[src/rtl/hotsm_sbox_sequencer.sv]
// rtl/hotsm_sbox_sequencer.sv - lane/phase sequencer for a shared first-order HO-TSM S-box datapath
module hotsm_sbox_sequencer #(
  parameter int NUM_LANES = 16,
  parameter int PH0_CYC   = 1,
  parameter int PH1_CYC   = 1,
  localparam int LW       = $clog2(NUM_LANES)
) (
  input  logic          clk,
  input  logic          rst_n,
  input  logic          in_valid,
  output logic          in_ready,
  input  logic          rnd_valid,
  output logic          rnd_ack,
  input  logic          abort,
  output logic [LW-1:0] lane_sel,
  output logic          in_en,
  output logic          sub0_en,
  output logic          share2_en,
  output logic          sub1_en,
  output logic          out_valid,
  input  logic          out_ready,
  output logic          busy,
  output logic [2:0]    state
);

  localparam logic [2:0] S_IDLE = 3'd0;
  localparam logic [2:0] S_LOAD = 3'd1;
  localparam logic [2:0] S_PH0  = 3'd2;
  localparam logic [2:0] S_PH1  = 3'd3;
  localparam logic [2:0] S_DONE = 3'd4;

  // Phase counter only has to reach the longer of the two phases.
  localparam int PMAX = (PH0_CYC > PH1_CYC) ? PH0_CYC : PH1_CYC;
  localparam int PW   = (PMAX > 1) ? $clog2(PMAX) : 1;

  localparam logic [PW-1:0] PH0_LAST  = PW'(PH0_CYC - 1);
  localparam logic [PW-1:0] PH1_LAST  = PW'(PH1_CYC - 1);
  localparam logic [LW-1:0] LANE_LAST = LW'(NUM_LANES - 1);

  logic [2:0]    state_q, state_d;
  logic [LW-1:0] lane_q, lane_d;
  logic [PW-1:0] phase_q, phase_d;

  // Registered FSM state and counters; reset wins over every other input.
  always_ff @(posedge clk) begin
    if (!rst_n) begin
      state_q <= S_IDLE;
      lane_q  <= '0;
      phase_q <= '0;
    end else begin
      state_q <= state_d;
      lane_q  <= lane_d;
      phase_q <= phase_d;
    end
  end

  // Next-state logic: abort outside IDLE flushes the job, otherwise walk LOAD->PH0->PH1 per lane.
  always_comb begin
    state_d = state_q;
    lane_d  = lane_q;
    phase_d = phase_q;
    if (abort && (state_q != S_IDLE)) begin
      state_d = S_IDLE;
      lane_d  = '0;
      phase_d = '0;
    end else begin
      case (state_q)
        S_IDLE: begin
          if (in_valid && !abort) begin
            state_d = S_LOAD;
            lane_d  = '0;
            phase_d = '0;
          end
        end
        S_LOAD: begin
          if (rnd_valid) begin
            state_d = S_PH0;
            phase_d = '0;
          end
        end
        S_PH0: begin
          if (phase_q == PH0_LAST) begin
            state_d = S_PH1;
            phase_d = '0;
          end else begin
            phase_d = phase_q + PW'(1);
          end
        end
        S_PH1: begin
          if (phase_q == PH1_LAST) begin
            phase_d = '0;
            if (lane_q == LANE_LAST) begin
              state_d = S_DONE;
            end else begin
              state_d = S_LOAD;
              lane_d  = lane_q + LW'(1);
            end
          end else begin
            phase_d = phase_q + PW'(1);
          end
        end
        S_DONE: begin
          // in_valid is deliberately ignored here: no same-cycle restart.
          if (out_ready) begin
            state_d = S_IDLE;
            lane_d  = '0;
          end
        end
        default: begin
          state_d = S_IDLE;
          lane_d  = '0;
          phase_d = '0;
        end
      endcase
    end
  end

  // Strobe decode from registered state; abort kills every strobe so share 2 can never leak.
  always_comb begin
    in_ready  = (state_q == S_IDLE) && !abort;
    rnd_ack   = 1'b0;
    in_en     = 1'b0;
    sub0_en   = 1'b0;
    share2_en = 1'b0;
    sub1_en   = 1'b0;
    out_valid = 1'b0;
    if (!abort) begin
      case (state_q)
        S_LOAD: begin
          rnd_ack = rnd_valid;
          in_en   = rnd_valid;
        end
        S_PH0: begin
          sub0_en = (phase_q == PH0_LAST);
        end
        S_PH1: begin
          share2_en = 1'b1;
          sub1_en   = (phase_q == PH1_LAST);
        end
        S_DONE: begin
          out_valid = 1'b1;
        end
        default: begin
          rnd_ack = 1'b0;
        end
      endcase
    end
  end

  assign busy     = (state_q != S_IDLE);
  assign state    = state_q;
  assign lane_sel = lane_q;

endmodule

[config.mk]
export PLATFORM = asap7
export DESIGN_NAME = hotsm_sbox_sequencer
export DESIGN_NICKNAME = d
export VERILOG_FILES = /design/src/rtl/hotsm_sbox_sequencer.sv
export SDC_FILE = /design/constraint.sdc
export NUM_CORES = 1
export LEC_CHECK = 0
export BUFFER_PORTS_ARGS = -buffer_cell BUFx2_ASAP7_75t_R
export CORE_MARGIN = 2
export CORE_UTILIZATION = 45
export CORNER = TC
export CTS_CLUSTER_DIAMETER = 25
export DETAILED_ROUTE_END_ITERATION = 8
export PLACE_DENSITY = 0.81
export SYNTH_ARGS = -nofsm -noshare
export SYNTH_HDL_FRONTEND = slang
export SYNTH_SLANG_ARGS = --single-unit
[constraint.sdc]
# times in ps, capacitances in fF
create_clock -name clk -period 185 [get_ports clk]
set_input_delay 9.25 -clock clk [delete_from_list [all_inputs] [get_ports clk]]
set_output_delay 9.25 -clock clk [all_outputs]
set_load 2 [all_outputs]
==> run metrics, run 1 <==
result of the run finished, violations left; violations in the final reports setup timing; highest-count cells in the layout ignoring fill and taps 18 x BUFx3_ASAP7_75t_R, 16 x BUFx2_ASAP7_75t_R, 9 x INVx1_ASAP7_75t_R; skew final 1.682 ps; post-place setup slack -26.76 ps; CTS sink cnt 7; sum of M3 wire segment lengths after detailed routing 107 um; commonest non-fill, non-tap cell in the layout BUFx3_ASAP7_75t_R; least setup slack across all paths after layout -34.62 ps; cells along the critical path BUFx6f -> BUFx6f -> AND3x1 -> AND3x2 -> BUFx6f; area share of xor/xnor cells in the synthesized design 0; non-filler instance count after layout 133; M4 WL post-DR 12 um; final standard cell utilization of the core 0.7239; sequential share of the synthesized area 0.2491; Data required, critical path 176 ps; area of the mapped netlist 8.194 um2; maximum level of the CTS H-tree 1; Max Root-Sink Buffers 2; fill count 82; Detailed Route Iter0 Violations 13; count of hold-fix buffers inserted at cts 0; post-route M2 wirelength 63 um; area of the multi-input gates 4.913 um2; number of optimization iterations in the first detailed-route pass 2; clock slew at reported path FFs 16 ps; depth of the worst register-to-register path 6; post-detailed-route count of antenna-violating nets 0; largest net degree at the start of global routing 10; synthesized-area fraction occupied by adder cells 0; family with the most delay on the worst path simple AND/OR/NAND/NOR gates; fin nets 110; dominant combinational cell family by area after synthesis simple AND/OR/NAND/NOR gates; vias in the first global route 700; Diodes inserted 0; reported max-cap violation count 0; fraction of layout instances using a drive strength above 1 0.6408; terminus of the critical flop-to-flop path lane_sel[0]$_SDFFE_PP0P_; slew at the pin with the worst max-slew slack 62.17 ps; highest ir drop seen on vdd 2.887 mV; Cells after DPL 122; Crit Path Class register to output pin; Tot GR Track Use 0.03812; # IOs 21; average vias per placed instance 5.556; remaining design rule violation count 0; unrepaired setup endpoints after global routing yes; Leakage 15.05 nW; hold-critical path depth 4; total global routing overflow 0; cell with the largest stage delay on the worst path DFFHQNx1_ASAP7_75t_R; row count 15; worst path arrival time 210 ps; I/O Buffers 20; number of distinct library cells after synthesis 25; effective utilization at floorplan 0.4803; area share of and/or/nand/nor cells after synthesis 0.3523; post-synthesis sequential element count 7; crit share post-route 1.187; average wire per cell in the routed design 1.519 um; worst slew slack as a fraction of its limit 0.8057; worst-case hold path end point state[2]$_SDFFE_PP0P_; number of buffers created by CTS 3; core area 17.06 um2; Max Transition Viols Final 0; number of failing hold endpoints at the final stage 0; critical hold path startpoint out_ready; Max Freq 4553 MHz; final standard cell area without fillers 12.35 um2; dpl cell area 10.85 um2; master cell of the clock root buffer BUFx2_ASAP7_75t_R; register-to-register path setup slack -27 ps; last weighted congestion value of the routability-driven placer 0.4881; Syn-to-layout area delta 50.71%; Hold Slack 15.27 ps; final number of setup-violating endpoints 15; routed vias 739; die span in y 8.267 um; total wirelength of the detailed-routed design 202 um; average instance area after synthesis 0.1223 um2; areal power density over the cells 9540 nW/um2; largest stage delay on the critical path 54 ps; width of the die 8.267 um; share of the synthesized area in compound gates (AO/OA/AOI/OAI) 0.2242; net count of the mapped netlist 73; CP Launch Type register; worst hold path class primary input to register; TritonCTS clock tree built; Clock Latency Late Sink 38 ps; total die area 68.34 um2; Reg2Reg Launch Point state[1]$_SDFFE_PP0P_; Sequential cell area 2.041 um2; warnings from Yosys 1; wire length of the first global-routing pass 318 um; crit end category output pin; most used cell along the critical path BUFx6f_ASAP7_75t_R; Syn Inst Count 67; biggest fanout along the worst timing path 4; time the final worst path needs with I/O delays and setup 219.6 ps; Buffers & Inverters on Critical Path 3; detailed-placement wirelength estimate 162.1 um
## metrics by stage
step / TNS, ps / total power [mW]
2_1_floorplan: -162.9 / 0.06747
3_3_place_gp: -116.1 / 0.07497
3_5_place_dp: -144.4 / 0.07544
4_1_cts: -343.9 / 0.1171
5_1_grt: -452.8 / 0.1217
6_report: -357.6 / 0.1178
## cell families after synthesis
logic type,count (synthesis)
AOI/OAI and AO/OA,14
and+or+nand+nor,29
buffers and inverters,17
DFF,7
## Yosys cell counts (all sizes together)
master  instances  area, um2
AND2            5     0.4374
OR3             4     0.3645
INV            11     0.5832
AO221           2     0.3208
DFFHQN          7      2.041
AOI211          2     0.3499
OAI21           1     0.1166
AND4            5     0.5540
NAND3           1     0.2916
AO21            5     0.4666
OA211           1     0.1166
NOR2            3     0.2624
AND3            3     0.2624
AOI21           2     0.2333
OA221           1     0.2333
NAND2           5     0.4374
BUF             6     0.8456
OR2             2     0.1750
OR4             1     0.1021
## per-layer routing
metal,vias to the layer above,share of wire,GRT usage
M1,297,-,-
M2,375,0.31,0.06110
M3,44,0.53,0.08160
M4,23,0.059,0.01391
M5,0,0.089,0.02878
M6,0,0,0
M7,-,0,0
## tightest hold or removal path, stage by stage
cell                 delay (ps)
BUFx2_ASAP7_75t_R            15
OR3x1_ASAP7_75t_R            17
OAI21x1_ASAP7_75t_R           7
AND2x2_ASAP7_75t_R           18
## area by class of cell
type | instances | area share
Multi-Input combinational cell | 43 | 0.3979
Tap cell | 30 | 0.07084
Timing Repair Buffer | 38 | 0.2928
Clock buffer | 4 | 0.02361
Inverter | 11 | 0.04959
Sequential cell | 7 | 0.1653
## sequential cells by signal (all words and copies together), names as in the netlist
name	count
lane_sel	4
state	3
## power by group
group          internal (mW)  switching [mW]  total (mW)
sequential            0.0460        0.000488      0.0465
combinational         0.0158          0.0161      0.0319
clock                 0.0218          0.0176      0.0394
total                 0.0836          0.0342       0.118
## how the worst max path moves through the flow
stage | from | end | slack (ps) | cells past startpoint
6_report | state[1]$_SDFFE_PP0P_ | in_en | -35 | 5
3_3_place_gp | state[0]$_SDFFE_PP0P_ | lane_sel[2]$_SDFFE_PP0P_ | -24 | 5
3_5_place_dp | state[0]$_SDFFE_PP0P_ | lane_sel[2]$_SDFFE_PP0P_ | -27 | 5
5_1_grt | state[0]$_SDFFE_PP0P_ | in_en | -41 | 5
2_1_floorplan | state[2]$_SDFFE_PP0P_ | state[0]$_SDFFE_PP0P_ | -31 | 5
4_1_cts | state[1]$_SDFFE_PP0P_ | in_en | -36 | 5
## repair_timing
item | CTS | global route
hold endpoints to repair | 0 | 0
gates resized for setup | 13 | 4
pin swaps | 3 | 4
setup endpoints to repair | 15 | 16
setup buffers | 5 | 2
Power figures use the tool's default switching activity.
==> run 2, diff against run 1 <==
--- a/config.mk
+++ b/config.mk
@@ -11,7 +11,9 @@
 export CORNER = TC
 export CTS_CLUSTER_DIAMETER = 25
 export DETAILED_ROUTE_END_ITERATION = 8
+export GPL_ROUTABILITY_DRIVEN = 0
 export PLACE_DENSITY = 0.81
+export RECOVER_POWER = 100
 export SYNTH_ARGS = -nofsm -noshare
 export SYNTH_HDL_FRONTEND = slang
 export SYNTH_SLANG_ARGS = --single-unit
==> run 2 against run 1 <==
Cell count unchanged. Combinational power about the same. Largest power group unchanged. Via count unchanged. Critical path type unchanged. Highest routed layer unchanged. The flow still finishes with violations (setup timing).
==> run metrics, run 2 (synthesis gave the netlist of run 1 again) <==
vias in the first global route 700; fill count 83; largest net degree at the start of global routing 10; Diodes inserted 0; total wirelength of the detailed-routed design 202 um; I/O Buffers 20; total global routing overflow 0; effective utilization at floorplan 0.4803; flip-flop count of the largest register after layout 4; wire length of the first global-routing pass 318 um; maximum level of the CTS H-tree 1; crit share post-route 1.187; worst path arrival time 210 ps; Clock Latency Late Sink 38 ps; CTS sink cnt 7; remaining design rule violation count 0; master cell of the clock root buffer BUFx2_ASAP7_75t_R; hold-critical path depth 4; highest ir drop seen on vdd 2.887 mV; total die area 68.34 um2; areal power density over the cells 9551 nW/um2; Data required, critical path 176 ps; Tot GR Track Use 0.03812; clock slew at reported path FFs 16 ps; violations in the final reports setup timing; reported max-cap violation count 0; TritonCTS clock tree built; final number of setup-violating endpoints 15; slew at the pin with the worst max-slew slack 62.17 ps; fraction of layout instances using a drive strength above 1 0.6408; detailed-placement wirelength estimate 162.1 um; Leakage 14.98 nW; row count 15; die span in y 8.267 um; terminus of the critical flop-to-flop path lane_sel[0]$_SDFFE_PP0P_; Max Root-Sink Buffers 2; biggest fanout along the worst timing path 4; depth of the worst register-to-register path 6; Detailed Route Iter0 Violations 13; non-filler instance count after layout 133; crit end category output pin; core area 17.06 um2; critical hold path startpoint out_ready; number of buffers created by CTS 3; skew final 1.691 ps; Max Freq 4554 MHz; Syn-to-layout area delta 50.53%; Max Transition Viols Final 0; width of the die 8.267 um; number of optimization iterations in the first detailed-route pass 2; Hold Slack 15.29 ps; result of the run finished, violations left; worst-case hold path end point state[2]$_SDFFE_PP0P_; post-detailed-route count of antenna-violating nets 0; register-to-register path setup slack -27 ps; unrepaired setup endpoints after global routing yes; Crit Path Class register to output pin; # IOs 21; worst hold path class primary input to register; average vias per placed instance 5.556; Cells after DPL 122; least setup slack across all paths after layout -34.61 ps; average wire per cell in the routed design 1.519 um; Reg2Reg Launch Point state[1]$_SDFFE_PP0P_; CP Launch Type register; routed vias 739; number of failing hold endpoints at the final stage 0; count of hold-fix buffers inserted at cts 0; fin nets 110; time the final worst path needs with I/O delays and setup 219.6 ps; highest-count cells in the layout ignoring fill and taps 17 x BUFx2_ASAP7_75t_R, 17 x BUFx3_ASAP7_75t_R, 9 x INVx1_ASAP7_75t_R; worst slew slack as a fraction of its limit 0.8057
==> run 2: repair_timing <==
action,CTS,global route
resized for setup,13,4
setup buffers,5,2
pin swaps,3,4
setup endpoints to repair,15,16
cloned,0,0
==> run 2: layout make-up <==
class                   instances  area, um2  area share
repair buffers                 38      3.601      0.2920
clock buffers                   4     0.2916     0.02364
multi-input cells              43      4.913      0.3983
flip-flops and latches          7      2.041      0.1655
inverters                      11     0.6124     0.04965
well taps                      30     0.8748     0.07092
==> run 2: critical path, cell delays in order (launching register included) <==
cell and delay [ps]:
DFFHQNx1_ASAP7_75t_R 54, BUFx6f_ASAP7_75t_R 22, BUFx6f_ASAP7_75t_R 17, AND3x1_ASAP7_75t_R 26, AND3x2_ASAP7_75t_R 34, BUFx6f_ASAP7_75t_R 19
==> run 2: per-stage QoR <==
stage | instance area [um2] | TNS (ps) | worst slack, ps | power [mW] | util
final | 12.33 | -357.5 | -34.61 | 0.1178 | 0.7231
after CTS | 12.03 | -343.9 | -35.77 | 0.1171 | 0.7051
after global placement | 10.85 | -116.1 | -23.76 | 0.07497 | 0.6359
after detailed placement | 10.85 | -144.4 | -26.76 | 0.07544 | 0.6359
after global routing | 12.33 | -452.8 | -40.51 | 0.1217 | 0.7231
after floorplan | 8.223 | -162.9 | -30.69 | 0.06747 | -
==> run 2: where the power goes <==
part	switching [mW]	internal [mW]
clock	0.0176	0.0218
sequential	0.000488	0.0460
combinational	0.0161	0.0158
==> run 2: how the worst max path moves through the flow <==
| stage | startpoint | slack, ps | endpoint |
|---|---|---|---|
| 4_1_cts | state[1]$_SDFFE_PP0P_ | -36 | in_en |
| 3_3_place_gp | state[0]$_SDFFE_PP0P_ | -24 | lane_sel[2]$_SDFFE_PP0P_ |
| 5_1_grt | state[0]$_SDFFE_PP0P_ | -41 | in_en |
| 6_report | state[1]$_SDFFE_PP0P_ | -35 | in_en |
| 2_1_floorplan | state[2]$_SDFFE_PP0P_ | -31 | state[0]$_SDFFE_PP0P_ |
| 3_5_place_dp | state[0]$_SDFFE_PP0P_ | -27 | lane_sel[2]$_SDFFE_PP0P_ |
==> run 2: metal layers <==
layer | vias up | routed length [um] | GRT usage
M7 | - | 0 | 0
M6 | 0 | 0 | 0
M5 | 0 | 18 | 0.02878
M4 | 23 | 12 | 0.01391
M3 | 44 | 107 | 0.08160
M2 | 375 | 63 | 0.06110
M1 | 297 | - | -
==> run 3, diff against run 2 <==
--- a/config.mk
+++ b/config.mk
@@ -7,12 +7,13 @@
 export LEC_CHECK = 0
 export BUFFER_PORTS_ARGS = -buffer_cell BUFx2_ASAP7_75t_R
 export CORE_MARGIN = 2
-export CORE_UTILIZATION = 45
+export CORE_UTILIZATION = 47
 export CORNER = TC
+export CTS_BUF_LIST = BUFx4_ASAP7_75t_R BUFx8_ASAP7_75t_R
 export CTS_CLUSTER_DIAMETER = 25
 export DETAILED_ROUTE_END_ITERATION = 8
 export GPL_ROUTABILITY_DRIVEN = 0
-export PLACE_DENSITY = 0.81
+export PLACE_DENSITY = 0.84
 export RECOVER_POWER = 100
 export SYNTH_ARGS = -nofsm -noshare
 export SYNTH_HDL_FRONTEND = slang
==> run 3 against run 2 <==
The flow still finishes with violations (setup timing). Die area fell by 2.2%. Sequential share of layout area fell by 0.51 points. First-iteration DRC count increased by 140%. Cell count is 3.0% lower. Cell area is 3.2% higher. Non-clock buffer count fell by 2. Combinational power grew 8.8%.
==> run metrics, run 3 (synthesis gave the netlist of run 1 again) <==
result of the run finished, violations left; violations in the final reports setup timing; largest stage delay on the critical path 57 ps; cells along the critical path BUFx6f -> INVx3 -> AND3x4 -> AND3x4 -> BUFx6f; average vias per placed instance 5.791; Clock Latency Late Sink 46 ps; CTS sink cnt 7; core area 15.51 um2; TritonCTS clock tree built; Max Transition Viols Final 0; Syn-to-layout area delta 55.34%; switching share of power 0.2647; maximum level of the CTS H-tree 1; routed vias 747; row count 14; Tot GR Track Use 0.04154; total wirelength of the detailed-routed design 238 um; biggest fanout along the worst timing path 5; # IOs 21; post-place setup slack -26.82 ps; Cells after DPL 121; Leakage 15.94 nW; switching pwr 0.03678 mW; highest ir drop seen on vdd 4.024 mV; average wire per cell in the routed design 1.845 um; flip-flop count of the largest register after layout 4; fraction of layout instances using a drive strength above 1 0.6436; worst path arrival time 209 ps; critical hold path startpoint out_ready; Data required, critical path 176 ps; clock slew at reported path FFs 14 ps; relative contribution of sequential cells to total power 0.336; number of failing hold endpoints at the final stage 0; largest net degree at the start of global routing 10; Max Freq 4587 MHz; vias in the first global route 712; sum of internal, switching and leakage power 0.1390 mW; count of hold-fix buffers inserted at cts 0; total global routing overflow 0; highest-count cells in the layout ignoring fill and taps 13 x BUFx2_ASAP7_75t_R, 12 x BUFx6f_ASAP7_75t_R, 11 x BUFx3_ASAP7_75t_R; effective utilization at floorplan 0.5282; CP Launch Type register; wire length of the first global-routing pass 351 um; non-filler instance count after layout 129; width of the die 8.175 um; Crit Path Class register to output pin; Clk pwr share 0.414; final number of setup-violating endpoints 15; fill count 70; worst hold path class primary input to register; launch point of the worst path state[0]$_SDFFE_PP0P_; crit end category output pin; least setup slack across all paths after layout -33.02 ps; Max Root-Sink Buffers 2; areal power density over the cells 10920 nW/um2; register-to-register path setup slack -32 ps; cell-internal power 0.1022 mW; total die area 66.83 um2; slew at the pin with the worst max-slew slack 61.59 ps; combinational group share of total power 0.250; time the final worst path needs with I/O delays and setup 218.0 ps; Diodes inserted 0; sum of M3 wire segment lengths after detailed routing 118 um; post-route M2 wirelength 74 um; I/O Buffers 20; fin nets 108; master cell of the clock root buffer BUFx4_ASAP7_75t_R; cell with the largest stage delay on the worst path DFFHQNx1_ASAP7_75t_R; worst slew slack as a fraction of its limit 0.8075; Reg2Reg Launch Point state[1]$_SDFFE_PP0P_; commonest non-fill, non-tap cell in the layout BUFx2_ASAP7_75t_R; crit share post-route 1.178; detailed-placement wirelength estimate 157.8 um; skew final 1.100 ps; reported max-cap violation count 0; number of buffers created by CTS 3; Detailed Route Iter0 Violations 31; post-detailed-route count of antenna-violating nets 0; unrepaired setup endpoints after global routing yes; remaining design rule violation count 0; die span in y 8.175 um; number of optimization iterations in the first detailed-route pass 3; M4 WL post-DR 31 um
run 3: final cells by class:
type                            count  area, um2  area share
Timing Repair Buffer               36      3.660      0.2875
Inverter                           11     0.6124     0.04811
Clock buffer                        4     0.4082     0.03207
Tap cell                           28     0.8165     0.06415
Multi-Input combinational cell     43      5.190      0.4078
Sequential cell                     7      2.041      0.1604
run 3: worst paths after layout:
| path | end | depth (start not counted) |
|---|---|---|
| setup reg to reg | lane_sel[3]$_SDFFE_PP0P_ | 5 |
| hold reg to reg | state[1]$_SDFFE_PP0P_ | 2 |
| hold / removal | state[2]$_SDFFE_PP0P_ | 4 |
| setup / recovery | rnd_ack | 5 |
run 3: power by group through the flow:
stage	logic [mW]	registers, mW	clock network, mW
after global routing	0.0358	0.0467	0.0602
after detailed placement	0.0274	0.0486	0
final	0.0347	0.0467	0.0576
after floorplan	0.0197	0.0478	0
after CTS	0.0314	0.0467	0.0564
after global placement	0.0271	0.0485	0
run 3: repair_timing:
| item | CTS | global route |
|---|---|---|
| resized for setup | 17 | 8 |
| hold endpoints to repair | 0 | 0 |
| pin swaps | 7 | 7 |
| setup endpoints to repair | 15 | 15 |
| setup buffers | 4 | 0 |
run 3: routing by layer:
metal | track usage | up-vias | part of all wire
M5 | 0.01974 | 0 | 0.050
M2 | 0.07135 | 372 | 0.31
M6 | 0 | 0 | 0
M7 | 0 | - | 0
M3 | 0.08391 | 64 | 0.50
M1 | - | 293 | -
M4 | 0.02864 | 18 | 0.13
run 3: critical path, delay by kind of cell, from the launching register on:
family	cells	cell delay, ps
simple gates	2	52
buf+inv	3	52
flops	1	57
run 3: stage by stage:
| step | hold slack, ps | TNS [ps] | util | cell area, um2 |
|---|---|---|---|---|
| CTS | 7.493 | -314.9 | 0.7876 | 12.22 |
| finish | 7.834 | -370.3 | 0.8205 | 12.73 |
| global placement | 57.14 | -126.4 | 0.7011 | 10.88 |
| detailed placement | 57.73 | -153.7 | 0.7011 | 10.88 |
| global route | 7.631 | -445.0 | 0.8205 | 12.73 |
| floorplan | 29.98 | -162.9 | - | 8.223 |
